File: src/rtl/led_mode_scheduler.sv
// -----------------------------------------------------------------------------
// led_mode_scheduler
//
// Sequencing controller for the LED pattern generator. It owns the step-rate
// prescaler and selects the active pattern mode. The mode comes either from the
// manual switches or from a fixed ten-entry playlist. Every mode change goes
// through a one-cycle LOAD state that emits a restart pulse, so the generator
// begins each pattern from a clean state.
//
// Parameters:
//   TICK_DIV      clk cycles per step pulse (2 .. 2^31-1)
//   DWELL_STEPS   step pulses spent on each playlist entry in auto mode (>= 1)
//   DEBOUNCE_CYC  cycles a synchronised sw value must stay stable before it is
//                 accepted; only used when LED_SCHED_DEBOUNCE_EN is defined
//
// Ports:
//   clk       in   1  system clock, rising edge
//   rst       in   1  synchronous active-high reset
//   sw        in   4  manual mode request (asynchronous)
//   auto_en   in   1  1 = playlist mode, 0 = manual mode (asynchronous)
//   pause     in   1  freezes prescaler and dwell counter (asynchronous)
//   mode      out  4  active mode code for the pattern generator
//   step      out  1  one-cycle step enable
//   restart   out  1  one-cycle pattern-state clear pulse
//   play_idx  out  4  current playlist index, 0..9
//
// Build option:
//   LED_SCHED_DEBOUNCE_EN  when defined, a debounce stage of DEBOUNCE_CYC cycles
//                          sits between the sw synchroniser and the mode logic.
//                          When undefined, no debounce counter is built.
// -----------------------------------------------------------------------------
module led_mode_scheduler #(
  parameter int TICK_DIV     = 5000000,
  parameter int DWELL_STEPS  = 32,
  parameter int DEBOUNCE_CYC = 100000
) (
  input  logic       clk,
  input  logic       rst,
  input  logic [3:0] sw,
  input  logic       auto_en,
  input  logic       pause,
  output logic [3:0] mode,
  output logic       step,
  output logic       restart,
  output logic [3:0] play_idx
);

  localparam logic [3:0]  CLEAR_CODE = 4'b1111;
  localparam logic [3:0]  LAST_IDX   = 4'd9;
  localparam logic [31:0] TICK_LAST  = 32'(TICK_DIV - 1);
  localparam logic [31:0] DWELL_LAST = 32'(DWELL_STEPS - 1);

  // Reject parameter values that would make the counters meaningless.
  if (TICK_DIV < 2) begin : g_bad_tick_div
    $error("led_mode_scheduler: TICK_DIV must be at least 2");
  end
  if (DWELL_STEPS < 1) begin : g_bad_dwell_steps
    $error("led_mode_scheduler: DWELL_STEPS must be at least 1");
  end
  if (DEBOUNCE_CYC < 1) begin : g_bad_debounce_cyc
    $error("led_mode_scheduler: DEBOUNCE_CYC must be at least 1");
  end

  typedef enum logic [1:0] {
    ST_IDLE = 2'd0,
    ST_LOAD = 2'd1,
    ST_RUN  = 2'd2
  } state_t;

  // Playlist order, index 0..9.
  function automatic logic [3:0] playlist_code(input logic [3:0] idx);
    case (idx)
      4'd0:    playlist_code = 4'b0000;
      4'd1:    playlist_code = 4'b1000;
      4'd2:    playlist_code = 4'b0100;
      4'd3:    playlist_code = 4'b0010;
      4'd4:    playlist_code = 4'b0001;
      4'd5:    playlist_code = 4'b1100;
      4'd6:    playlist_code = 4'b1010;
      4'd7:    playlist_code = 4'b1001;
      4'd8:    playlist_code = 4'b1110;
      4'd9:    playlist_code = 4'b1101;
      default: playlist_code = CLEAR_CODE;
    endcase
  endfunction

  // Legal codes pass through; any other switch pattern becomes the clear code.
  function automatic logic [3:0] map_sw(input logic [3:0] v);
    case (v)
      4'b0000, 4'b1000, 4'b0100, 4'b0010, 4'b0001,
      4'b1100, 4'b1010, 4'b1001, 4'b1110, 4'b1101,
      4'b1111: map_sw = v;
      default: map_sw = CLEAR_CODE;
    endcase
  endfunction

  // ---------------------------------------------------------------------------
  // Two-flop synchronisers for the asynchronous inputs
  // ---------------------------------------------------------------------------
  logic [3:0] sw_s1_q, sw_s2_q;
  logic       auto_s1_q, auto_s2_q;
  logic       pause_s1_q, pause_s2_q;

  always_ff @(posedge clk) begin
    if (rst) begin
      sw_s1_q    <= 4'b0000;
      sw_s2_q    <= 4'b0000;
      auto_s1_q  <= 1'b0;
      auto_s2_q  <= 1'b0;
      pause_s1_q <= 1'b0;
      pause_s2_q <= 1'b0;
    end else begin
      sw_s1_q    <= sw;
      sw_s2_q    <= sw_s1_q;
      auto_s1_q  <= auto_en;
      auto_s2_q  <= auto_s1_q;
      pause_s1_q <= pause;
      pause_s2_q <= pause_s1_q;
    end
  end

  // ---------------------------------------------------------------------------
  // Accepted switch value
  // ---------------------------------------------------------------------------
  logic [3:0] sw_acc;

`ifdef LED_SCHED_DEBOUNCE_EN
  localparam logic [31:0] DB_TARGET = 32'(DEBOUNCE_CYC);

  logic [3:0]  db_cand_q, db_cand_d;
  logic [3:0]  sw_acc_q, sw_acc_d;
  logic [31:0] db_cnt_q, db_cnt_d;

  // db_cnt counts the cycles (including the current one) for which the
  // synchronised value has equalled the candidate; it saturates at the target
  // so a long-held value never wraps back below it.
  always_comb begin
    db_cand_d = sw_s2_q;
    sw_acc_d  = sw_acc_q;
    if (sw_s2_q != db_cand_q) begin
      db_cnt_d = 32'd1;
    end else if (db_cnt_q >= DB_TARGET) begin
      db_cnt_d = db_cnt_q;
    end else begin
      db_cnt_d = db_cnt_q + 32'd1;
    end
    if (db_cnt_d >= DB_TARGET) begin
      sw_acc_d = sw_s2_q;
    end
  end

  always_ff @(posedge clk) begin
    if (rst) begin
      db_cand_q <= 4'b0000;
      sw_acc_q  <= 4'b0000;
      db_cnt_q  <= 32'd0;
    end else begin
      db_cand_q <= db_cand_d;
      sw_acc_q  <= sw_acc_d;
      db_cnt_q  <= db_cnt_d;
    end
  end

  assign sw_acc = sw_acc_q;
`else
  assign sw_acc = sw_s2_q;
`endif

  // ---------------------------------------------------------------------------
  // Sequencing FSM with registered outputs
  // ---------------------------------------------------------------------------
  state_t      state_q, state_d;
  logic [3:0]  mode_q, mode_d;
  logic        step_q, step_d;
  logic        restart_q, restart_d;
  logic [3:0]  play_idx_q, play_idx_d;
  logic [31:0] presc_q, presc_d;
  logic [31:0] dwell_q, dwell_d;
  // auto_en value the current mode was loaded under; any difference from the
  // synchronised auto_en is a change request, even one arriving during LOAD.
  logic        auto_cur_q, auto_cur_d;
  logic        change_req;

  always_comb begin
    state_d    = state_q;
    mode_d     = mode_q;
    step_d     = 1'b0;
    restart_d  = 1'b0;
    play_idx_d = play_idx_q;
    presc_d    = presc_q;
    dwell_d    = dwell_q;
    auto_cur_d = auto_cur_q;

    change_req = (auto_s2_q != auto_cur_q) ||
                 (!auto_cur_q && (map_sw(sw_acc) != mode_q));

    case (state_q)
      ST_IDLE: begin
        state_d = ST_LOAD;
      end

      // Pause is deliberately ignored here so a pending change always restarts.
      ST_LOAD: begin
        auto_cur_d = auto_s2_q;
        mode_d     = auto_s2_q ? playlist_code(play_idx_q) : map_sw(sw_acc);
        restart_d  = 1'b1;
        presc_d    = 32'd0;
        dwell_d    = 32'd0;
        state_d    = ST_RUN;
      end

      ST_RUN: begin
        if (change_req) begin
          // Change wins over a coincident step; the step is dropped.
          state_d = ST_LOAD;
        end else if (!pause_s2_q) begin
          if (presc_q == TICK_LAST) begin
            presc_d = 32'd0;
            step_d  = 1'b1;
            if (auto_cur_q) begin
              if (dwell_q == DWELL_LAST) begin
                // Final dwell step still fires; LOAD follows next cycle.
                dwell_d    = 32'd0;
                play_idx_d = (play_idx_q == LAST_IDX) ? 4'd0 : play_idx_q + 4'd1;
                state_d    = ST_LOAD;
              end else begin
                dwell_d = dwell_q + 32'd1;
              end
            end
          end else begin
            presc_d = presc_q + 32'd1;
          end
        end
      end

      default: begin
        state_d = ST_IDLE;
      end
    endcase
  end

  always_ff @(posedge clk) begin
    if (rst) begin
      state_q    <= ST_IDLE;
      mode_q     <= CLEAR_CODE;
      step_q     <= 1'b0;
      restart_q  <= 1'b0;
      play_idx_q <= 4'd0;
      presc_q    <= 32'd0;
      dwell_q    <= 32'd0;
      auto_cur_q <= 1'b0;
    end else begin
      state_q    <= state_d;
      mode_q     <= mode_d;
      step_q     <= step_d;
      restart_q  <= restart_d;
      play_idx_q <= play_idx_d;
      presc_q    <= presc_d;
      dwell_q    <= dwell_d;
      auto_cur_q <= auto_cur_d;
    end
  end

  assign mode     = mode_q;
  assign step     = step_q;
  assign restart  = restart_q;
  assign play_idx = play_idx_q;

endmodule

File: config.mk
export PLATFORM = ihp-sg13g2
export DESIGN_NAME = led_mode_scheduler
export DESIGN_NICKNAME = d
export VERILOG_FILES = /design/src/rtl/led_mode_scheduler.sv
export SDC_FILE = /design/constraint.sdc
export NUM_CORES = 1
export LEC_CHECK = 0
export CAP_MARGIN = 5
export CORE_MARGIN = 24
export CORE_UTILIZATION = 42
export DETAILED_ROUTE_END_ITERATION = 8
export DONT_BUFFER_PORTS = 1
export PLACE_DENSITY = 0.59
export SYNTH_ARGS = -nofsm -noshare
export SYNTH_HDL_FRONTEND = slang
export SYNTH_SLANG_ARGS = --single-unit
File: constraint.sdc
create_clock -name clk -period 4.8 [get_ports clk]
set_input_delay 0.96 -clock clk [delete_from_list [all_inputs] [get_ports clk]]
set_output_delay 0.96 -clock clk [all_outputs]
set_load 0.01 [all_outputs]
==> run_summary.xml, run 1 <==
<?xml version="1.0" encoding="UTF-8"?>
<metrics>
  <group name="timing">
    <metric name="timing_max_transition_violations_final" unit="">0</metric>
    <metric name="fin_crit_sh" unit="%">43.2</metric>
    <metric name="relSlewSlack" unit="%">80.2</metric>
    <metric name="max_freq" unit="MHz">483</metric>
    <metric name="post-route-min-period" unit="ps">2070</metric>
    <metric name="finalSetupViolCount" unit="">0</metric>
    <metric name="timing_worst_slew_pin_value" unit="ps">497</metric>
    <metric name="fin_worst_skew" unit="ps">9.16</metric>
    <metric name="final.setup.worst_slack" unit="ps">2730</metric>
    <metric name="hold_viol_final" unit="">0</metric>
    <metric name="tns" unit="ps">0</metric>
    <metric name="rsz0062_at_grt" unit="">no</metric>
    <metric name="max_fanout_violation_count" unit="">1</metric>
  </group>
  <group name="route">
    <metric name="routed-via-count" unit="">4530</metric>
    <metric name="drtIter0Drc" unit="">296</metric>
    <metric name="drt-metal2-wl" unit="µm">9610</metric>
    <metric name="route.detailed.vias_per_inst" unit="">6.19</metric>
    <metric name="metal3_wirelength" unit="µm">7600</metric>
    <metric name="highest-signal-layer" unit="">Metal4</metric>
    <metric name="metal4WireLength" unit="µm">302</metric>
    <metric name="drt_drc_violations_left" unit="">0</metric>
    <metric name="dr.pass1.iters" unit="">4</metric>
    <metric name="detail-route-antenna-nets" unit="">0</metric>
    <metric name="route.detailed.wl_per_inst" unit="µm">23.9</metric>
    <metric name="drt_wl_total" unit="µm">17500</metric>
  </group>
  <group name="global_route">
    <metric name="grt_first_pass_wirelength" unit="µm">29000</metric>
    <metric name="number_of_antenna_violations_at_the_first_check_in_global_routing" unit="">0</metric>
    <metric name="overflow" unit="">0</metric>
    <metric name="vias_in_the_first_global_route" unit="">4611</metric>
    <metric name="global_route.usage.total" unit="%">5.92</metric>
    <metric name="grt_start_max_net_pins" unit="">47</metric>
  </group>
  <group name="setup_path">
    <metric name="kind_of_end_point_of_the_critical_path" unit="">flop</metric>
    <metric name="timing.rr.start" unit="">presc_q[0]</metric>
    <metric name="cp.arrival" unit="ps">2240</metric>
    <metric name="worst-r2r-cell-count" unit="">8</metric>
    <metric name="crit_slowest_cell" unit="">sg13g2_nor4_2</metric>
    <metric name="crit_path_largest_cell_delay" unit="ps">390</metric>
    <metric name="worst-setup-path-type" unit="">flop to flop</metric>
    <metric name="regToRegSetupSlack" unit="ps">2730</metric>
    <metric name="rr_endpoint" unit="">play_idx[3]</metric>
    <metric name="cp-start-kind" unit="">flop</metric>
    <metric name="timing.critical_path.fanout_max" unit="">8</metric>
    <metric name="path_cells" unit="">and4_1, and3_2, nand4_1, nor4_2, buf_1, a21o_1, a22oi_1, nor2_1</metric>
    <metric name="crit_required" unit="ps">4970</metric>
  </group>
  <group name="hold_path">
    <metric name="holdPathStages" unit="">1</metric>
    <metric name="min-delay-start" unit="">auto_s1_q</metric>
    <metric name="min-delay-path-class" unit="">flop to flop</metric>
    <metric name="min_delay_worst_endpoint" unit="">auto_s2_q</metric>
  </group>
  <group name="yosys">
    <metric name="leading_post_synthesis_cells_by_instance_count" unit="">sg13g2_dfrbpq_1, sg13g2_nor2_1, sg13g2_nand2_1, sg13g2_nand3_1, sg13g2_a21oi_1</metric>
    <metric name="main_area_contributors_after_synthesis" unit="">sg13g2_dfrbpq_1, sg13g2_nor2_1, sg13g2_nand2_1</metric>
    <metric name="ys_dominant_reg_cell" unit="">sg13g2_dfrbpq_1</metric>
    <metric name="synthesis.area_per_instance" unit="µm²">15.6</metric>
    <metric name="synth.most_common_cell" unit="">sg13g2_dfrbpq_1</metric>
    <metric name="ys_warn_count" unit="">1</metric>
    <metric name="yosys.area.top_type_share" unit="%">45.5</metric>
    <metric name="syn_area" unit="µm²">10000</metric>
    <metric name="yosys_register_bits" unit="">93</metric>
    <metric name="yosysSeqAreaShare" unit="%">45.5</metric>
    <metric name="postSynthCellCount" unit="">643</metric>
    <metric name="post-synth-top-area-cell" unit="">sg13g2_dfrbpq_1</metric>
    <metric name="post_synth_num_cell_types" unit="">35</metric>
  </group>
  <group name="pwr">
    <metric name="power.density" unit="nW/µm²">165</metric>
    <metric name="p_leak" unit="µW">0.798</metric>
    <metric name="vdd_ir_max" unit="V">0.00207</metric>
    <metric name="power" unit="µW">1850</metric>
  </group>
  <group name="clock_network">
    <metric name="worstSkewPairLatency" unit="ps">300</metric>
    <metric name="postCtsSetupBuffers" unit="">0</metric>
    <metric name="root_buffer" unit="">sg13g2_buf_8</metric>
    <metric name="hold_buffers" unit="">0</metric>
    <metric name="clock-sinks" unit="">93</metric>
    <metric name="clock_path_buffers" unit="">2</metric>
    <metric name="h-tree-depth" unit="">4</metric>
    <metric name="cts-buffers-inserted" unit="">17</metric>
    <metric name="path_clk_slew" unit="ps">30</metric>
    <metric name="tritoncts" unit="">done</metric>
    <metric name="cts.repair.resized" unit="">0</metric>
  </group>
  <group name="floorplanning">
    <metric name="core_area" unit="µm²">23300</metric>
    <metric name="die_height" unit="µm">202</metric>
    <metric name="boundaryPins" unit="">18</metric>
    <metric name="floorplan.die_area" unit="µm²">41000</metric>
    <metric name="die_width" unit="µm">202</metric>
    <metric name="fp-row-count" unit="">40</metric>
    <metric name="initial_core_util" unit="%">43.0</metric>
    <metric name="num_tap_cells" unit="">0</metric>
  </group>
  <group name="run">
    <metric name="max_cap_violations" unit="">0</metric>
  </group>
  <group name="final_layout">
    <metric name="finish.cell_count_without_fillers" unit="">732</metric>
    <metric name="drive_gt1_share" unit="%">4.64</metric>
    <metric name="area_growth_from_synthesis_to_layout" unit="%">11.7</metric>
    <metric name="final_net_count" unit="">739</metric>
    <metric name="antenna_cells_inserted" unit="">0</metric>
  </group>
  <group name="placed_design">
    <metric name="detailedPlacementHpwl" unit="µm">13000</metric>
    <metric name="portBuffers" unit="">0</metric>
    <metric name="place_ws" unit="ps">2610</metric>
    <metric name="placed_cells" unit="">712</metric>
    <metric name="place_congestion" unit="">0.477</metric>
  </group>
  <group name="outcome">
    <metric name="violations" unit="">fanout limit</metric>
    <metric name="status" unit="">complete, but fails checks</metric>
  </group>
</metrics>
[worst max-delay path: cells and delay by family (launching register included)]
| kind | cells | cell delay (ps) |
|---|---|---|
| compound gates | 2 | 200 |
| buf+inv | 1 | 240 |
| flops | 1 | 240 |
| simple gates | 5 | 1260 |
[through the flow]
step | util (%) | cell area [µm²] | hold slack, ps
floorplan | - | 10700 | 246
global placement | 44.7 | 10400 | 246
detailed placement | 44.7 | 10400 | 249
CTS | 48.0 | 11200 | 257
global route | 48.0 | 11200 | 266
finish | 48.0 | 11200 | 254
[routing by layer]
metal | up-vias | track usage (%)
Metal1 | 2378 | -
Metal2 | 2072 | 15.3
Metal3 | 80 | 9.04
Metal4 | 0 | 0
Metal5 | - | 0
[power by group]
part	total (µW)	switching [µW]	internal, µW
sequential	1060	6.67	1060
clock	734	233	501
combinational	54.0	38.7	15.2
[sequential cells by signal, indices dropped and copies added (netlist names), named ones only]
register    flops
auto_cur_q      1
restart         1
mode            4
pause_s1_q      1
state_q         2
auto_s1_q       1
sw_acc          4
auto_s2_q       1
dwell_q        32
sw_s1_q         4
presc_q        32
step            1
play_idx        4
pause_s2_q      1
[cell usage in the layout, fill, tap and decap left out, drive strengths merged]
cell    count
a21o       16
a21oi      34
a221oi      5
a22oi       4
and2       26
and3        7
and4        6
buf        43
dfrbpq     93
inv        27
mux2       16
nand2      47
nand2b     10
nand3      35
nand3b      5
nand4      28
nor2       80
nor2b      21
nor3       27
nor4       32
o21ai      24
or2        13
or3         3
or4         4
tiehi      93
xnor2      23
xor2       10
[how the worst max path moves through the flow]
stage	start	to	slack [ps]	cells after the start
finish	presc_q[0]	play_idx[3]	2730	8
global placement	rst	presc_q[12]	2660	7
detailed placement	rst	presc_q[13]	2610	7
floorplan	rst	dwell_q[10]	2860	7
CTS	presc_q[0]	play_idx[3]	2740	8
global route	presc_q[0]	dwell_q[30]	2570	8
[cell type report]
type                            instances  area [µm²]
Multi-Input combinational cell        476        4870
Timing Repair Buffer                   26         189
Sequential cell                        93        4560
Clock buffer                           17         749
Fill cell                            1395       12100
Tie cell                               93         675
Inverter                               24         131
Clock inverter                          3        16.3
[cells by family (layout without fill, tap and decap cells)]
family                    count (synthesis)  in the layout  share of synthesized area [%]
xor gates and xnor gates                 33             33                           4.78
other                                     1             93                         0.0725
muxes                                    16             16                           2.90
DFF                                      93             93                           45.5
buffers and inverters                    73             70                           5.78
AOI/OAI and AO/OA                        83             83                           8.50
and+or+nand+nor                         344            344                           32.5
No activity file was read; power rests on OpenSTA's default activity.
==> run 2, diff against run 1 <==
PLACE_DENSITY = 0.61   (was 0.59)
clock period = 1.9 ns   (was 4.8 ns; I/O delays follow)
==> run 2 against run 1 <==
The flow still finishes with violations (fanout limit). Clock power rose to 2.5 times the previous value. Final area rose by 1.6%. Hold slack got worse by 110 ps. Critical endpoint is now presc_q[17]. Largest power group unchanged. Highest routed layer unchanged.
==> run_summary.xml, run 2 (same netlist as run 1, synthesis figures left out) <==
<?xml version="1.0" encoding="UTF-8"?>
<metrics>
  <group name="final_layout">
    <metric name="antenna_cells_inserted" unit="">0</metric>
    <metric name="layout_common_cells" unit="">sg13g2_dfrbpq_1, sg13g2_tiehi, sg13g2_nor2_1</metric>
    <metric name="area_growth_from_synthesis_to_layout" unit="%">13.5</metric>
    <metric name="top_regs" unit="">dwell_q: 32 flops, presc_q: 32 flops</metric>
    <metric name="multi_input_comb_area" unit="µm²">4870</metric>
    <metric name="final_net_count" unit="">760</metric>
    <metric name="finish.cell_count_without_fillers" unit="">753</metric>
    <metric name="layout.cell_area.non_filler" unit="µm²">11400</metric>
    <metric name="drive_gt1_share" unit="%">5.18</metric>
    <metric name="layout.area.seq" unit="µm²">4560</metric>
    <metric name="fillCellCount" unit="">1381</metric>
  </group>
  <group name="timing">
    <metric name="post-route-min-period" unit="ps">1750</metric>
    <metric name="finalSetupViolCount" unit="">0</metric>
    <metric name="fin_worst_skew" unit="ps">6.47</metric>
    <metric name="max_freq" unit="MHz">571</metric>
    <metric name="timing_worst_slew_pin_value" unit="ps">374</metric>
    <metric name="relSlewSlack" unit="%">85.1</metric>
    <metric name="hold_viol_final" unit="">0</metric>
    <metric name="fin_crit_sh" unit="%">92.2</metric>
    <metric name="worst_hold_slack" unit="ps">141</metric>
    <metric name="max_fanout_violation_count" unit="">1</metric>
    <metric name="timing_max_transition_violations_final" unit="">0</metric>
    <metric name="rsz0062_at_grt" unit="">no</metric>
    <metric name="tns" unit="ps">0</metric>
  </group>
  <group name="clock_network">
    <metric name="tritoncts" unit="">done</metric>
    <metric name="worstSkewPairLatency" unit="ps">300</metric>
    <metric name="root_buffer" unit="">sg13g2_buf_8</metric>
    <metric name="path_clk_slew" unit="ps">30</metric>
    <metric name="cts-buffers-inserted" unit="">17</metric>
    <metric name="cts.repair.resized" unit="">0</metric>
    <metric name="clock_path_buffers" unit="">2</metric>
    <metric name="clock-sinks" unit="">93</metric>
    <metric name="h-tree-depth" unit="">4</metric>
  </group>
  <group name="placed_design">
    <metric name="placed_cells" unit="">730</metric>
    <metric name="portBuffers" unit="">0</metric>
    <metric name="detailedPlacementHpwl" unit="µm">12900</metric>
    <metric name="placed_cell_area" unit="µm²">10600</metric>
    <metric name="place_congestion" unit="">0.474</metric>
  </group>
  <group name="route">
    <metric name="metal4WireLength" unit="µm">398</metric>
    <metric name="routed-via-count" unit="">4624</metric>
    <metric name="dr.pass1.iters" unit="">5</metric>
    <metric name="route.detailed.vias_per_inst" unit="">6.14</metric>
    <metric name="drt_drc_violations_left" unit="">0</metric>
    <metric name="detail-route-antenna-nets" unit="">0</metric>
    <metric name="metal3_wirelength" unit="µm">7690</metric>
    <metric name="route.detailed.wl_per_inst" unit="µm">23.0</metric>
    <metric name="drt_wl_total" unit="µm">17300</metric>
    <metric name="drtIter0Drc" unit="">311</metric>
    <metric name="drt-metal2-wl" unit="µm">9250</metric>
  </group>
  <group name="setup_path">
    <metric name="timing.rr.start" unit="">mode[3]</metric>
    <metric name="kind_of_end_point_of_the_critical_path" unit="">flop</metric>
    <metric name="crit_required" unit="ps">2070</metric>
    <metric name="cp-start-kind" unit="">flop</metric>
    <metric name="regToRegSetupSlack" unit="ps">150</metric>
    <metric name="worst-setup-path-type" unit="">flop to flop</metric>
    <metric name="timing.critical_path.fanout_max" unit="">6</metric>
    <metric name="worst-r2r-cell-count" unit="">9</metric>
    <metric name="rr_endpoint" unit="">presc_q[17]</metric>
    <metric name="cp.arrival" unit="ps">1930</metric>
  </group>
  <group name="floorplanning">
    <metric name="initial_core_util" unit="%">43.0</metric>
    <metric name="boundaryPins" unit="">18</metric>
    <metric name="floorplan.die_area" unit="µm²">41000</metric>
    <metric name="die_width" unit="µm">202</metric>
    <metric name="fp-row-count" unit="">40</metric>
    <metric name="die_height" unit="µm">202</metric>
    <metric name="core_area" unit="µm²">23300</metric>
    <metric name="num_tap_cells" unit="">0</metric>
  </group>
  <group name="global_route">
    <metric name="overflow" unit="">0</metric>
    <metric name="grt_start_max_net_pins" unit="">47</metric>
    <metric name="vias_in_the_first_global_route" unit="">4688</metric>
    <metric name="number_of_antenna_violations_at_the_first_check_in_global_routing" unit="">0</metric>
    <metric name="global_route.usage.total" unit="%">5.87</metric>
    <metric name="grt_first_pass_wirelength" unit="µm">28800</metric>
  </group>
  <group name="pwr">
    <metric name="vdd_ir_max" unit="V">0.00617</metric>
    <metric name="power.density" unit="nW/µm²">412</metric>
    <metric name="p_leak" unit="µW">0.788</metric>
  </group>
  <group name="outcome">
    <metric name="violations" unit="">fanout limit</metric>
    <metric name="status" unit="">complete, but fails checks</metric>
  </group>
  <group name="run">
    <metric name="max_cap_violations" unit="">0</metric>
  </group>
  <group name="hold_path">
    <metric name="min_delay_worst_endpoint" unit="">sw_s1_q[0]</metric>
    <metric name="holdPathStages" unit="">1</metric>
    <metric name="min-delay-start" unit="">rst</metric>
    <metric name="min-delay-path-class" unit="">primary input to flop</metric>
  </group>
</metrics>
## run 2: metrics by stage
stage | worst slack (ps) | util, % | total power, µW
after floorplan | 392 | - | 2820
after global placement | 224 | 45.4 | 2850
after detailed placement | 162 | 45.4 | 2850
after CTS | 103 | 48.7 | 4720
after global routing | 7.78 | 48.8 | 4820
final | 148 | 48.8 | 4680
## run 2: layout make-up
type	instances	share of cell area, %
clock buffer	17	6.60
clock inverter	3	0.144
inverter	24	1.15
multi-input combinational	476	42.9
sequential	93	40.1
tie	93	5.94
timing repair buffer	47	3.21
## run 2: repair_timing
action	in CTS	in global routing
hold buffers	0	0
setup buffers	0	3
setup endpoints to repair	0	4
## run 2: where the power goes
| part | internal, µW | total [µW] | switching (µW) |
|---|---|---|---|
| clock | 1260 | 1850 | 587 |
| sequential | 2670 | 2680 | 16.2 |
| combinational | 46.4 | 148 | 101 |
| total | 3980 | 4680 | 704 |
## run 2: layer usage
layer   vias to the layer above  share of wire [%]  GRT usage, %
Metal1                     2426                  -             -
Metal5                        -                  0             0
Metal3                       98                 44          9.43
Metal2                     2100                 53          14.6
Metal4                        0                2.3             0
## run 2: worst max path at each step
stage	from	endpoint	slack, ps	depth (start not counted)
5_1_grt	sw_acc[0]	presc_q[12]	8	7
4_1_cts	mode[3]	presc_q[17]	100	8
6_report	mode[3]	presc_q[17]	150	9
3_5_place_dp	sw_acc[2]	presc_q[17]	160	8
2_1_floorplan	dwell_q[0]	dwell_q[31]	390	10
3_3_place_gp	presc_q[9]	dwell_q[16]	220	8
## run 2: critical path: stages (launching register included)
cell	delay [ps]
sg13g2_dfrbpq_1	240
sg13g2_nor3_1	180
sg13g2_a22oi_1	120
sg13g2_and3_1	110
sg13g2_or4_1	290
sg13g2_buf_1	170
sg13g2_a221oi_1	190
sg13g2_buf_2	150
sg13g2_nand3_1	100
sg13g2_a21oi_1	80
==> run 3, diff against run 2 <==
ABC_AREA = 1   (was unset)
PLACE_DENSITY = 0.62   (was 0.61)
==> run 3 against run 2 <==
The run still ends with fanout limit unresolved. Sequential power about the same. Setup slack got worse by 150 ps. Combinational power about the same. Final area grew 1.1%. Die area fell by 6.5%. Largest cell class is now flip-flops and latches. Critical path type unchanged.
==> run_summary.xml, run 3 <==
<?xml version="1.0" encoding="UTF-8"?>
<metrics>
  <group name="outcome">
    <metric name="status" unit="">complete, but fails checks</metric>
    <metric name="violations" unit="">fanout limit</metric>
  </group>
  <group name="floorplanning">
    <metric name="num_tap_cells" unit="">0</metric>
    <metric name="fp-row-count" unit="">38</metric>
    <metric name="die_height" unit="µm">196</metric>
    <metric name="core_area" unit="µm²">21200</metric>
    <metric name="initial_core_util" unit="%">43.3</metric>
    <metric name="floorplan.die_area" unit="µm²">38300</metric>
    <metric name="boundaryPins" unit="">18</metric>
    <metric name="die_width" unit="µm">196</metric>
  </group>
  <group name="clock_network">
    <metric name="clock-sinks" unit="">93</metric>
    <metric name="tritoncts" unit="">done</metric>
    <metric name="path_clk_slew" unit="ps">30</metric>
    <metric name="clock_path_buffers" unit="">2</metric>
    <metric name="cts-buffers-inserted" unit="">17</metric>
    <metric name="worstSkewPairLatency" unit="ps">300</metric>
    <metric name="root_buffer" unit="">sg13g2_buf_8</metric>
    <metric name="h-tree-depth" unit="">4</metric>
  </group>
  <group name="route">
    <metric name="drt_wl_total" unit="µm">17200</metric>
    <metric name="drt_drc_violations_left" unit="">0</metric>
    <metric name="routed-via-count" unit="">4770</metric>
    <metric name="detail-route-antenna-nets" unit="">0</metric>
    <metric name="drtIter0Drc" unit="">295</metric>
    <metric name="route.detailed.wl_per_inst" unit="µm">20.8</metric>
    <metric name="route.detailed.vias_per_inst" unit="">5.80</metric>
    <metric name="dr.pass1.iters" unit="">5</metric>
  </group>
  <group name="setup_path">
    <metric name="worst-path-buf-inv" unit="">3</metric>
    <metric name="crit_required" unit="ps">2080</metric>
    <metric name="kind_of_end_point_of_the_critical_path" unit="">flop</metric>
    <metric name="worst-setup-path-type" unit="">flop to flop</metric>
    <metric name="path_cells" unit="">inv_2, a22oi_1, nand2_2, nand2_2, xnor2_1, nor2_2, nand2_2, nand2_2, nand3_1, nand2_2, buf_1, nand4_1, nor4_2, buf_2, nand2_2, nor2b_2, nor2_2, nor2_2</metric>
    <metric name="crit_slowest_cell" unit="">sg13g2_dfrbpq_2</metric>
    <metric name="cp_num_cells" unit="">18</metric>
    <metric name="worst_path_dominant_cell_family" unit="">simple AND/OR/NAND/NOR gates</metric>
    <metric name="worst-r2r-cell-count" unit="">18</metric>
    <metric name="timing.critical_path.fanout_max" unit="">5</metric>
    <metric name="cp.arrival" unit="ps">2080</metric>
    <metric name="crit_path_largest_cell_delay" unit="ps">190</metric>
    <metric name="cp-start-kind" unit="">flop</metric>
    <metric name="critical_path.most_common_cell" unit="">sg13g2_nand2_2</metric>
  </group>
  <group name="global_route">
    <metric name="grt_busiest_layer" unit="">Metal2</metric>
    <metric name="metal2_usage" unit="%">14.9</metric>
    <metric name="number_of_antenna_violations_at_the_first_check_in_global_routing" unit="">0</metric>
    <metric name="gr-usage-metal3" unit="%">9.32</metric>
    <metric name="global_route.usage.total" unit="%">5.91</metric>
    <metric name="vias_in_the_first_global_route" unit="">4556</metric>
    <metric name="overflow" unit="">0</metric>
    <metric name="use_metal4" unit="%">0.0573</metric>
    <metric name="grt_start_max_net_pins" unit="">45</metric>
    <metric name="grt_first_pass_wirelength" unit="µm">27000</metric>
  </group>
  <group name="final_layout">
    <metric name="fillCellCount" unit="">1230</metric>
    <metric name="layout_common_cells" unit="">sg13g2_tiehi, sg13g2_buf_1, sg13g2_inv_1, sg13g2_dfrbpq_1, sg13g2_nand2_1</metric>
    <metric name="top_regs" unit="">dwell_q: 32 flops, presc_q: 32 flops</metric>
    <metric name="drive_gt1_share" unit="%">17.0</metric>
    <metric name="antenna_cells_inserted" unit="">0</metric>
    <metric name="area_growth_from_synthesis_to_layout" unit="%">25.4</metric>
    <metric name="final_net_count" unit="">830</metric>
    <metric name="final_common_cell" unit="">sg13g2_tiehi</metric>
    <metric name="final_core_utilization" unit="%">54.3</metric>
  </group>
  <group name="yosys">
    <metric name="post-synth-top-area-cell" unit="">sg13g2_dfrbpq_1</metric>
    <metric name="yosys.area.top_type_share" unit="%">49.7</metric>
    <metric name="yosysSeqAreaShare" unit="%">49.7</metric>
    <metric name="synth.most_common_cell" unit="">sg13g2_dfrbpq_1</metric>
    <metric name="post_synth_num_cell_types" unit="">35</metric>
    <metric name="syn_area" unit="µm²">9160</metric>
    <metric name="yosys_register_bits" unit="">93</metric>
    <metric name="ys_warn_count" unit="">1</metric>
    <metric name="main_area_contributors_after_synthesis" unit="">sg13g2_dfrbpq_1, sg13g2_nand2_1, sg13g2_a21oi_1</metric>
    <metric name="synthesis.area_per_instance" unit="µm²">14.5</metric>
    <metric name="postSynthCellCount" unit="">633</metric>
    <metric name="leading_post_synthesis_cells_by_instance_count" unit="">sg13g2_dfrbpq_1, sg13g2_inv_1, sg13g2_nand2_1, sg13g2_nor2_1, sg13g2_a21oi_1</metric>
    <metric name="ys_dominant_reg_cell" unit="">sg13g2_dfrbpq_1</metric>
  </group>
  <group name="placed_design">
    <metric name="portBuffers" unit="">0</metric>
    <metric name="detailedPlacementHpwl" unit="µm">12300</metric>
    <metric name="place_congestion" unit="">0.481</metric>
  </group>
  <group name="pwr">
    <metric name="power.density" unit="nW/µm²">408</metric>
    <metric name="vdd_ir_max" unit="V">0.00836</metric>
    <metric name="power" unit="µW">4690</metric>
    <metric name="p_leak" unit="µW">0.649</metric>
  </group>
  <group name="timing">
    <metric name="post-route-min-period" unit="ps">1900</metric>
    <metric name="fin_crit_sh" unit="%">99.9</metric>
    <metric name="fin_worst_skew" unit="ps">6.26</metric>
    <metric name="relSlewSlack" unit="%">91.6</metric>
    <metric name="hold_viol_final" unit="">0</metric>
    <metric name="timing_worst_slew_pin_value" unit="ps">210</metric>
    <metric name="max_freq" unit="MHz">527</metric>
    <metric name="rsz0062_at_grt" unit="">yes</metric>
    <metric name="timing_max_transition_violations_final" unit="">0</metric>
    <metric name="finalSetupViolCount" unit="">0</metric>
    <metric name="max_fanout_violation_count" unit="">1</metric>
  </group>
  <group name="run">
    <metric name="max_cap_violations" unit="">0</metric>
  </group>
  <group name="hold_path">
    <metric name="holdPathStages" unit="">1</metric>
    <metric name="min-delay-path-class" unit="">primary input to flop</metric>
  </group>
</metrics>
[run 3: final timing paths]
check	start	end	slack (ps)
worst max register to register	sw_acc[0]	presc_q[31]	3
worst min register to register	sw_s1_q[1]	sw_acc[1]	250
worst min-delay path	rst	pause_s2_q	140
worst max-delay path	sw_acc[0]	presc_q[31]	3
[run 3: metrics by stage]
step	hold slack, ps	instances	worst slack [ps]	TNS (ps)	instance area, µm²
6_report	137	823	2.76	0	11500
5_1_grt	129	823	-139	-612	11500
2_1_floorplan	246	725	179	0	9830
3_5_place_dp	250	752	-9.81	-14.6	10000
4_1_cts	142	773	1.24	0	10800
3_3_place_gp	248	752	0.904	0	10000
[run 3: cell families (layout without fill, tap and decap cells)]
logic type      after synthesis  after routing  synth area share [%]
compound gates              110            110                  11.8
xor+xnor                      4              4                 0.634
buf+inv                     117            215                  7.88
flops                        93             93                  49.7
other cells                   1             93                0.0792
simple gates                308            308                  29.9
[run 3: layer usage]
layer   vias up  wire (µm)
Metal1     2466          -
Metal2     2130       9030
Metal3      174       7260
Metal4        0        865
Metal5        -          0
[run 3: timing repair]
action                                  4_1_cts  5_1_grt
endpoints found under the setup margin        4       57
hold buffers                                  0        0
setup buffers                                 1       50
resized for setup                             2       85
endpoints found under the hold margin         0        0
pin swaps                                     1       36
[run 3: report_power, final]
part           switching (µW)  internal, µW
clock                     590          1260
sequential               13.9          2680
combinational             100          46.9
total                     704          3990
[run 3: final cells by class]
| cell class | count | area, µm² | share of cell area (%) |
|---|---|---|---|
| flip-flops and latches | 93 | 4580 | 39.8 |
| multi-input cells | 422 | 4140 | 36.0 |
| repair buffers | 99 | 778 | 6.77 |
| clock buffers | 17 | 749 | 6.52 |
| tie cells | 93 | 675 | 5.87 |
| inverters | 96 | 559 | 4.86 |
| clock inverters | 3 | 16.3 | 0.142 |
